`config.mk`:
```
export PLATFORM = ihp-sg13g2
export DESIGN_NAME = seq_mag_cmp_flat
export DESIGN_NICKNAME = d
export VERILOG_FILES = /design/src/rtl/seq_mag_cmp_pkg.sv /design/src/rtl/seq_mag_cmp_if.sv /design/src/rtl/seq_mag_cmp_slice_cmp.sv /design/src/rtl/seq_mag_cmp.sv /design/src/flat_wrapper.sv
export SDC_FILE = /design/constraint.sdc
export NUM_CORES = 1
export LEC_CHECK = 0
export BUFFER_PORTS_ARGS = -buffer_cell sg13g2_buf_2
export CORE_MARGIN = 30
export CORE_UTILIZATION = 40
export CTS_CLUSTER_SIZE = 6
export DETAILED_ROUTE_END_ITERATION = 10
export PLACE_DENSITY = 0.66
export SLEW_MARGIN = 0
export SYNTH_ARGS = -nofsm -noshare
export SYNTH_HDL_FRONTEND = slang
export SYNTH_SLANG_ARGS = --single-unit
```
`constraint.sdc`:
```
create_clock -name clk -period 1.3 [get_ports clk]
set_input_delay 0.26 -clock clk [delete_from_list [all_inputs] [get_ports clk]]
set_output_delay 0.26 -clock clk [all_outputs]
set_load 0.1 [all_outputs]
```
`src/rtl/seq_mag_cmp_pkg.sv`:
```
// seq_mag_cmp_pkg: shared state, result encodings and cascade resolution for seq_mag_cmp
package seq_mag_cmp_pkg;
  typedef enum logic {IDLE, CMP} state_t;
  localparam logic [2:0] RES_GT   = 3'b100;
  localparam logic [2:0] RES_LT   = 3'b010;
  localparam logic [2:0] RES_EQ   = 3'b001;
  localparam logic [2:0] RES_NONE = 3'b000;
  localparam logic [2:0] RES_BOTH = 3'b110;
  // cas is {iagb, iasb, iaeb}; result is {qagb, qasb, qaeb}, 74HC85 truth table with iaeb dominant
  function automatic logic [2:0] cascade_res(input logic [2:0] cas);
    return cas[0] ? RES_EQ :
           cas[2:1] == 2'b10 ? RES_GT :
           cas[2:1] == 2'b01 ? RES_LT :
           cas[2] ? RES_NONE : RES_BOTH;
  endfunction
endpackage

```
`src/rtl/seq_mag_cmp_if.sv`:
```
// seq_mag_cmp_if: request/operand/result bundle of the sequential magnitude comparator
interface seq_mag_cmp_if #(parameter int WIDTH = 16);
  logic             start;
  logic [WIDTH-1:0] a;
  logic [WIDTH-1:0] b;
  logic             iagb;
  logic             iasb;
  logic             iaeb;
  logic             busy;
  logic             done;
  logic             qagb;
  logic             qasb;
  logic             qaeb;
  modport master (output start, a, b, iagb, iasb, iaeb, input busy, done, qagb, qasb, qaeb);
  modport slave  (input start, a, b, iagb, iasb, iaeb, output busy, done, qagb, qasb, qaeb);
endinterface

```
`src/rtl/seq_mag_cmp_slice_cmp.sv`:
```
// slice_cmp: combinational unsigned compare of one SLICE-bit slice
module slice_cmp #(
  parameter int SLICE = 4
) (
  input  logic [SLICE-1:0] a,
  input  logic [SLICE-1:0] b,
  output logic             gt,
  output logic             lt
);
  assign gt = a > b;
  assign lt = a < b;
endmodule

```
`src/rtl/seq_mag_cmp.sv`:
```
// seq_mag_cmp: multi-cycle MSB-slice-first magnitude compare with early exit; SEQ_MAG_CMP_SIGNED_EN selects two's complement operands
module seq_mag_cmp
  import seq_mag_cmp_pkg::*;
#(
  parameter int WIDTH = 16,
  parameter int SLICE = 4
) (
  input logic          clk,
  input logic          rst,
  seq_mag_cmp_if.slave bus
);
  localparam int NSLICE = WIDTH / SLICE;
  localparam int IW = NSLICE > 1 ? $clog2(NSLICE) : 1;
  if (SLICE < 1 || SLICE > WIDTH || WIDTH % SLICE != 0) begin : g_bad_cfg
    $error("seq_mag_cmp: WIDTH must be a non-zero multiple of SLICE");
  end
  state_t                       state, state_nx;
  logic [IW-1:0]                idx, idx_nx;
  logic [WIDTH-1:0]             a_q, b_q, a_in, b_in;
  logic [NSLICE-1:0][SLICE-1:0] a_v, b_v;
  logic [2:0]                   cas_q, res, res_nx;
  logic                         done, done_nx, load, gt, lt;
`ifdef SEQ_MAG_CMP_SIGNED_EN
  localparam logic [WIDTH-1:0] FLIP = WIDTH'(1) << (WIDTH - 1);
  assign a_in = bus.a ^ FLIP;
  assign b_in = bus.b ^ FLIP;
`else
  assign a_in = bus.a;
  assign b_in = bus.b;
`endif
  assign a_v = a_q;
  assign b_v = b_q;
  slice_cmp #(.SLICE(SLICE)) u_slice (.a(a_v[idx]), .b(b_v[idx]), .gt(gt), .lt(lt));
  // next state: accept in IDLE, walk slices down in CMP until a difference or the last slice
  always_comb begin
    state_nx = state;
    idx_nx   = idx;
    res_nx   = res;
    done_nx  = 1'b0;
    load     = 1'b0;
    if (state == IDLE) begin
      if (bus.start) begin
        state_nx = CMP;
        idx_nx   = IW'(NSLICE - 1);
        load     = 1'b1;
      end
    end else if (gt || lt || idx == '0) begin
      state_nx = IDLE;
      done_nx  = 1'b1;
      res_nx   = gt ? RES_GT : lt ? RES_LT : cascade_res(cas_q);
    end else begin
      idx_nx = idx - 1'b1;
    end
  end
  // state, slice index, captured operands and held result
  always_ff @(posedge clk or posedge rst) begin
    if (rst) begin
      state <= IDLE;
      idx   <= '0;
      a_q   <= '0;
      b_q   <= '0;
      cas_q <= '0;
      res   <= RES_NONE;
      done  <= 1'b0;
    end else begin
      state <= state_nx;
      idx   <= idx_nx;
      res   <= res_nx;
      done  <= done_nx;
      if (load) begin
        a_q   <= a_in;
        b_q   <= b_in;
        cas_q <= {bus.iagb, bus.iasb, bus.iaeb};
      end
    end
  end
  assign bus.busy = state == CMP;
  assign bus.done = done;
  assign {bus.qagb, bus.qasb, bus.qaeb} = res;
endmodule

```
`src/flat_wrapper.sv`:
```
// flat-port wrapper written by rule: the top's interface ports become plain ports
module seq_mag_cmp_flat import seq_mag_cmp_pkg::*;
#(
  parameter int WIDTH = 16,
  parameter int SLICE = 4
)
  (clk, rst, bus_start, bus_a, bus_b, bus_iagb, bus_iasb, bus_iaeb, bus_busy, bus_done, bus_qagb, bus_qasb, bus_qaeb);
  seq_mag_cmp_if #(.WIDTH(WIDTH)) bus_i ();
  input logic clk;
  input logic rst;
  input wire logic [$bits(bus_i.start)-1:0] bus_start;
  input wire logic [$bits(bus_i.a)-1:0] bus_a;
  input wire logic [$bits(bus_i.b)-1:0] bus_b;
  input wire logic [$bits(bus_i.iagb)-1:0] bus_iagb;
  input wire logic [$bits(bus_i.iasb)-1:0] bus_iasb;
  input wire logic [$bits(bus_i.iaeb)-1:0] bus_iaeb;
  output wire logic [$bits(bus_i.busy)-1:0] bus_busy;
  output wire logic [$bits(bus_i.done)-1:0] bus_done;
  output wire logic [$bits(bus_i.qagb)-1:0] bus_qagb;
  output wire logic [$bits(bus_i.qasb)-1:0] bus_qasb;
  output wire logic [$bits(bus_i.qaeb)-1:0] bus_qaeb;
  assign bus_i.start = bus_start;
  assign bus_i.a = bus_a;
  assign bus_i.b = bus_b;
  assign bus_i.iagb = bus_iagb;
  assign bus_i.iasb = bus_iasb;
  assign bus_i.iaeb = bus_iaeb;
  assign bus_busy = bus_i.busy;
  assign bus_done = bus_i.done;
  assign bus_qagb = bus_i.qagb;
  assign bus_qasb = bus_i.qasb;
  assign bus_qaeb = bus_i.qaeb;
  seq_mag_cmp #(.WIDTH(WIDTH), .SLICE(SLICE)) u_core (.clk(clk), .rst(rst), .bus(bus_i));
endmodule
```
-- Word level (Yosys, flattened, before mapping)
Index checks and enable logic that the tools add are counted.
- register bits after elaboration: 42
- word-level logic and storage cells: 39
- $add $sub $neg: 1
- equality and inequality tests: 3
- reductions and logical operators: 6
- multiplexer cells: 19
- magnitude comparators: 3
- operator list (cell ; number):
    3-bit 2-to-1 mux ; 6
    4-bit binary-select mux with 2-bit select ; 2
    4-bit 2-to-1 mux ; 2
    1-bit 2-to-1 mux ; 6
    2-bit 2-to-1 mux ; 3
    4-bit > comparator ; 1
    4-bit less-than comparator ; 1
    2-bit AND reduction ; 2
    2-bit by 3-bit less-than comparator with 1-bit output (second input constant) ; 1
    2-bit by 1-bit == test with 1-bit output (second input constant) ; 1
    2-bit == test (second input constant) ; 1
    2-bit logical NOT ; 1
    1-bit logical OR ; 2
    2-bit != test (second input constant) ; 1
    2-bit nonzero test ; 1
    2-bit by 1-bit subtractor with 2-bit output (second input constant) ; 1

-- Logic depth before layout (Yosys ltp)
Gate-level depths: netlist (run 1).
- depth in word-level cells: 7
- mapped depth: 7
- gate-level depth less buffers: 6

-- Modules after synthesis
A second synthesis (run 1) with hierarchy kept.
- cells, all modules: 133
- area total of the unflattened synthesis: 3500.0 sq um
- by module, submodules not included (module ; area an instance (sq um) ; cells an instance ; times used):
    seq_mag_cmp ; 3331.2 ; 117 ; 1
    slice_cmp ; 168.7 ; 16 ; 1

-- Worst setup path before layout (run 1)
OpenSTA, ideal clock, no wires.
- path type: register -> register
- start point: register u_core.idx[0]
- end point: register u_core.idx[0]
- stages on the path, launching flop included: 8
- path slack: -99 ps
- required time: 1181 ps
- arrival: 1280 ps
- path through: dfrbpq_1 -> buf_16 -> mux4_1 -> xor2_1 -> nor4_2 -> nand2_2 -> a21o_1 -> a21o_1
- longest elaborated chain between the ends: 7
- elaborated cells between the ends (all ways): 14
- classes of those cells: add/sub (1); order compare (2); eq/ne (1); mux (6); reduce/logical (4)
- ends and longest elaborated chain (element ; line ; source):
    start, declared ; seq_mag_cmp.sv:18 ; logic [IW-1:0] idx, idx_nx;
    start signal, assigned ; seq_mag_cmp.sv:67 ; idx <= idx_nx;
    4-bit binary-select mux with 2-bit select ; seq_mag_cmp.sv:33 ; slice_cmp #(.SLICE(SLICE)) u_slice (.a(a_v[idx]), .b(b_v[idx]), .gt(gt), .lt(lt));
    4-bit 2-to-1 mux (implied by the code) ; seq_mag_cmp.sv:33 ;
    4-bit > comparator or 4-bit less-than comparator (tied branches) ; seq_mag_cmp_slice_cmp.sv:10, seq_mag_cmp_slice_cmp.sv:11 ;
    1-bit logical OR (2 in a row) ; seq_mag_cmp.sv:47 ; end else if (gt || lt || idx == '0) begin
    2-bit != test (no line) ; -- ;
    2-bit AND reduction (no line) ; -- ;
Several ways; a longest one is shown, not always the timed one. The select of a mux whose other input is x is not followed.
A chain may end at the register's enable or synchronous reset.

-- Worst setup path after layout (run 1)
- start point: register u_core.idx[0]
- end point: register u_core.res[2]
- longest elaborated chain between the ends: 6
- elaborated cells between the ends (all ways): 12
- classes of those cells: order compare (2); mux (6); reduce/logical (4)
- ends and longest elaborated chain (element ; line ; source):
    4-bit binary-select mux with 2-bit select ; seq_mag_cmp.sv:33 ;
    4-bit 2-to-1 mux (implied by the code) ; seq_mag_cmp.sv:33 ;
    4-bit > comparator or 4-bit less-than comparator (tied branches) ; seq_mag_cmp_slice_cmp.sv:10, seq_mag_cmp_slice_cmp.sv:11 ;
    1-bit logical OR (2 in a row) ; seq_mag_cmp.sv:47 ;
    2-bit AND reduction (no line) ; -- ;
    end signal, assigned ; seq_mag_cmp.sv:68 ; res <= res_nx;
    end, declared ; seq_mag_cmp.sv:21 ; logic [2:0] cas_q, res, res_nx;
Several ways; a longest one is shown, not always the timed one. The select of a mux whose other input is x is not followed.

==> metrics.cfg, run 1 <==
[status]
status = finished with violations
violations = setup timing

[synthesis]
yosys-top-cells-area = dfrbpq_1 (59%), mux2_1 (18%), mux4_1 (8.7%)
syn_nets = 170
synth_seq_cells = 42
syn-instance-count = 132
syn-cell-area_um2 = 3500
synth_top_area_share_pct = 58.8
yosysWarnings = 1
yosysSeqAreaShare_pct = 58.8
synth_top_area_cell = dfrbpq_1
synth.distinct_cells = 24
avgSynthCellArea_um2 = 26.5

[final_layout]
nFillCells = 477
multi_input_area_um2 = 1330
drive_gt1_share_pct = 33.0
antenna_cells = 0
area_growth_pct = 22.9
fin_nets = 248
final_area_um2 = 4300
seqCellArea_um2 = 2060

[placed_design]
placed_area_um2 = 4080
dpl.hpwl_um = 5220
place.port_buffers = 42
routabilityCongestion = 0.504

[clock_tree]
ctsHoldBuffers = 0
clock-root-buffer = buf_4
path_clk_slew_ns = 0.04
clk_latency_ns = 0.23
tritoncts = built
cts_buffers = 9
cts_max_path_buffers = 2
htree_levels = 3
cts_sinks = 42

[drt]
antenna_left = 0
wl_per_cell_um = 29.8
drc = 0
vias_per_cell = 5.64
firstDrtPassIters = 4
num_vias = 1213
wl_um = 6410
drtIter0Drc = 28

[grt]
grt_start_max_net_pins = 9
grt_usage_pct = 3.85
antenna_found_initial = 0
grt_overflow = 0
grt_pass1_wl_um = 9860
grt_pass1_vias = 1440

[timing]
hold_viol_final = 0
period_needed_ns = 1.34
drv_fanout = 0
relSlewSlack_pct = 90.9
finalSetupViolCount = 4
rsz0062_at_grt = true
worst_slack_ns = -0.0431
skew_ns = 0.00591
fin_crit_sh_pct = 103
worst_pin_slew_ns = 0.228
fmax_ghz = 0.745
slew_violations = 0
hold_ws_ns = 0.216

[critical_path]
crit_path_end_kind = flop
cp.required_ns = 1.42
cp.arrival_ns = 1.46
cp-start-kind = flop
path_class = flop to flop
cp_max_fo = 4

[floorplanning]
fp-row-count = 24
io-pin-count = 43
die_w_um = 153
core-area_um2 = 8450
die_h_um = 153
start_util_pct = 41.4
tap_cells = 0
dieArea_um2 = 23600

[pwr]
leakage_nw = 286
peakVddDrop_uv = 6090
clkPwrFrac_pct = 12.1
p_total_mw = 4.69
power_report.internal_total_mw = 3.51
sw_frac_of_total_pct = 25.1
p_sw_mw = 1.18
combPwrFrac_pct = 33.3
power_density_nw_per_um2 = 1090
p_seq_share_pct = 54.6

[flow_run]
cap_violations = 0

[min_path]
hp-class = input pin to flop

## power groups by stage
stage | Combinational (mW) | Clock, mW | Sequential [mW]
floorplan | 1.00 | 0 | 2.71
global placement | 1.47 | 0 | 2.59
detailed placement | 1.51 | 0 | 2.59
CTS | 1.55 | 0.584 | 2.57
global route | 1.67 | 0.627 | 2.61
finish | 1.56 | 0.567 | 2.56
## what timing repair did
action / in CTS / in global routing
hold endpoints to repair: 0 / 0
gates resized for setup: 3 / 2
pin swaps: 5 / 3
setup buffers: 3 / 0
endpoints found under the setup margin: 7 / 5
## cells by family (layout without fill, tap and decap cells)
| kind of cell | count (synthesis) | after routing | share of synthesized area, % |
|---|---|---|---|
| mux | 43 | 43 | 26.9 |
| flops | 42 | 42 | 58.8 |
| simple gates | 17 | 17 | 5.09 |
| compound gates | 13 | 13 | 3.84 |
| buf+inv | 13 | 96 | 3.68 |
| xor+xnor | 4 | 4 | 1.66 |
## per-stage QoR
step	util, %	std cells	worst slack, ns	setup TNS, ns
2_1_floorplan	-	132	-0.0288	-0.0288
6_report	50.9	215	-0.0431	-0.155
5_1_grt	50.9	215	-0.112	-0.484
3_5_place_dp	48.3	196	-0.0804	-0.172
3_3_place_gp	48.3	196	-0.0134	-0.0134
4_1_cts	50.8	215	-0.0233	-0.0805
## layout make-up
| cell class | count | area share, % |
|---|---|---|
| clock inverters | 6 | 0.760 |
| repair buffers | 73 | 16.3 |
| flip-flops and latches | 42 | 47.9 |
| inverters | 7 | 0.886 |
| multi-input cells | 77 | 30.9 |
| clock buffers | 10 | 3.21 |
## flip-flops by register name (all words and copies together), names as in the netlist
register	count
u_core.a_q	16
u_core.b_q	16
u_core.bus.busy	1
u_core.bus.done	1
u_core.cas_q	3
u_core.idx	2
u_core.res	3
## cell usage after synthesis
cell / n
a21o_1: 4
a22oi_1: 1
mux2_1: 35
a21oi_1: 5
nand2b_1: 4
mux4_1: 8
nand3_1: 1
or4_1: 1
dfrbpq_1: 42
buf_1: 3
nand2_1: 1
xor2_1: 4
nor2_1: 2
nand2_2: 1
nand3b_1: 1
and4_1: 1
o21ai_1: 3
buf_4: 1
nor2b_1: 3
and2_1: 1
buf_16: 1
inv_1: 7
nor4_2: 1
buf_2: 1
## critical path, stage by stage, from the launching register on
cell and delay (ns):
dfrbpq_2 0.21, buf_8 0.09, mux4_1 0.24, xor2_1 0.13, nor4_2 0.19, buf_2 0.14, a21oi_2 0.06, and2_1 0.08
a21o_1 0.10
## cells in the final DEF, fill, tap and decap left out
cell type / n
buf_8: 5
nor2_2: 1
a21oi_2: 2
a22oi_1: 1
and2_1: 1
a21o_1: 4
mux2_1: 35
nor4_2: 1
buf_4: 9
mux4_1: 8
a21oi_1: 3
buf_1: 19
xor2_1: 4
or4_1: 1
o21ai_1: 3
nor2_1: 1
nand2b_1: 4
nand3b_1: 1
nor2b_1: 3
and4_1: 1
nand2_2: 2
buf_2: 50
inv_1: 13
nand3_1: 1
dfrbpq_1: 41
dfrbpq_2: 1
## routing by layer
layer,global-route usage (%),vias up,wire length [um]
Metal1,-,683,-
Metal2,9.02,524,3440
Metal3,6.62,6,2940
Metal4,0,0,28
Metal5,0,-,0
## final timing paths
check / start / end / slack, ns / cells past startpoint
min in group asynchronous: rst / u_core.a_q[5] / 0.39 / 2
hold reg to reg: u_core.res[0] / u_core.res[0] / 0.31 / 1
setup / recovery: u_core.idx[0] / u_core.res[2] / -0.04 / 8
hold / removal: bus_b[1] / u_core.b_q[1] / 0.22 / 2
max in group asynchronous: rst / u_core.res[1] / 0.61 / 3
setup reg to reg: u_core.idx[0] / u_core.res[2] / -0.04 / 8
Note: power is estimated with default switching activity, not from simulation.
==> inputs of run 2 (changes only) <==
--- a/config.mk
+++ b/config.mk
@@ -7,10 +7,10 @@
 export LEC_CHECK = 0
 export BUFFER_PORTS_ARGS = -buffer_cell sg13g2_buf_2
 export CORE_MARGIN = 30
-export CORE_UTILIZATION = 40
+export CORE_UTILIZATION = 45
 export CTS_CLUSTER_SIZE = 6
 export DETAILED_ROUTE_END_ITERATION = 10
-export PLACE_DENSITY = 0.66
+export PLACE_DENSITY = 0.73
 export SLEW_MARGIN = 0
 export SYNTH_ARGS = -nofsm -noshare
 export SYNTH_HDL_FRONTEND = slang
==> constraint.sdc (replaced) <==
create_clock -name clk -period 1.3 [get_ports clk]
set_input_delay 0.26 -clock clk [delete_from_list [all_inputs] [get_ports clk]]
set_output_delay 0.26 -clock clk [all_outputs]
set_load 0.01 [all_outputs]
==> metrics.cfg, run 2 (synthesis results as in run 1) <==
[drt]
dr_wl_metal3_um = 2740
num_vias = 1301
antenna_left = 0
firstDrtPassIters = 4
wl_metal2_um = 3830
route.metal4.wl_um = 118
vias_per_cell = 6.02
drc = 0
wl_um = 6690
wl_per_cell_um = 31.0
drtIter0Drc = 28

[floorplanning]
die_h_um = 148
fp-row-count = 23
die_w_um = 148
start_util_pct = 45.8
tap_cells = 0
dieArea_um2 = 21900
core-area_um2 = 7640
io-pin-count = 43

[timing]
worst_pin_slew_ns = 0.227
worst_slack_ns = -0.0825
finalSetupViolCount = 7
hold_viol_final = 0
drv_fanout = 0
relSlewSlack_pct = 90.9
rsz0062_at_grt = true
fmax_ghz = 0.723
skew_ns = 0.00613
period_needed_ns = 1.38
slew_violations = 0
finalSetupTns_ns = -0.368
hold_ws_ns = 0.222
fin_crit_sh_pct = 106

[placed_design]
place_inst = 194
placed_area_um2 = 4070
dp_slack_ns = -0.0483
place.port_buffers = 42
dpl.hpwl_um = 5420
routabilityCongestion = 0.509

[final_layout]
reg_top3 = u_core.a_q x16, u_core.b_q x16
nFillCells = 403
antenna_cells = 0
final_area_um2 = 4300
layout_commonest_cell = buf_2
final_cell_mix = buf_2 (51), dfrbpq_1 (41), mux2_1 (35)
layoutNonFillerInstCount = 216
area_growth_pct = 23.0
final_util_pct = 56.3
fin_nets = 249
drive_gt1_share_pct = 32.9

[clock_tree]
cts_max_path_buffers = 2
htree_levels = 3
cts_buffers = 9
clk_latency_ns = 0.23
clock-root-buffer = buf_4
cts_sinks = 42
path_clk_slew_ns = 0.04
tritoncts = built

[pwr]
p_total_mw = 4.56
leakage_nw = 236
peakVddDrop_uv = 6550
power_density_nw_per_um2 = 1060

[grt]
grt_usage_pct = 4.39
grt_overflow = 0
grt_pass1_wl_um = 10200
antenna_found_initial = 0
grt_start_max_net_pins = 9
grt_pass1_vias = 1470

[critical_path]
cp.arrival_ns = 1.50
cp.required_ns = 1.42
path_class = flop to flop
reg2reg_slack_ns = -0.08
crit_path_end_kind = flop
cp-start-kind = flop
cp_max_fo = 5

[status]
status = finished with violations
violations = setup timing

[flow_run]
cap_violations = 0

[min_path]
hp-class = input pin to flop

==> run 2: cell types whose count changed in the layout (fill, tap and decap cells not counted) <==
cell,change
inv_1,-1
a21oi_2,-1
buf_2,+1
inv_2,+1
nor2_2,-1
a21oi_1,+1
nor2_1,+1
==> run 2: repair_timing <==
action | 4_1_cts | 5_1_grt
hold buffers | 0 | 0
setup endpoints to repair | 4 | 7
setup buffers | 5 | 1
pin swaps | 3 | 3
gates resized for setup | 3 | 3
==> run 2: final cells by class <==
cell class / instances / area (um^2) / area share [%]
Sequential cell: 42 / 2060 / 47.9
Multi-Input combinational cell: 77 / 1320 / 30.7
Timing Repair Buffer: 74 / 711 / 16.5
Clock buffer: 10 / 138 / 3.21
Inverter: 7 / 39.9 / 0.928
Clock inverter: 6 / 32.7 / 0.759
==> run 2: final timing paths <==
check | start | endpoint | cells after the start
setup / recovery | u_core.idx[0] | u_core.idx[0] | 8
hold / removal | bus_a[5] | u_core.a_q[5] | 2
setup reg to reg | u_core.idx[0] | u_core.idx[0] | 8
hold reg to reg | u_core.res[1] | u_core.res[1] | 2
max in group asynchronous | rst | u_core.cas_q[1] | 4
min in group asynchronous | rst | u_core.a_q[5] | 2
==> run 2: power breakdown <==
group / internal (mW) / switching (mW) / total (mW)
combinational: 0.881 / 0.545 / 1.43
clock: 0.277 / 0.290 / 0.566
sequential: 2.38 / 0.192 / 2.57
==> run 2: worst max-delay path, stage by stage, from the launching register on <==
cell and delay (ns):
dfrbpq_2 0.21, buf_8 0.10, mux4_1 0.24, xor2_1 0.12, nor4_2 0.21, buf_2 0.13
nand2_2 0.05, a21o_1 0.11, a21o_1 0.10
==> run 2: layer usage <==
| metal | track usage (%) | share of wire, % | up-vias |
|---|---|---|---|
| Metal5 | 0 | 0 | - |
| Metal4 | 0 | 1.8 | 0 |
| Metal3 | 6.71 | 41 | 21 |
| Metal2 | 11.4 | 57 | 601 |
| Metal1 | - | - | 679 |
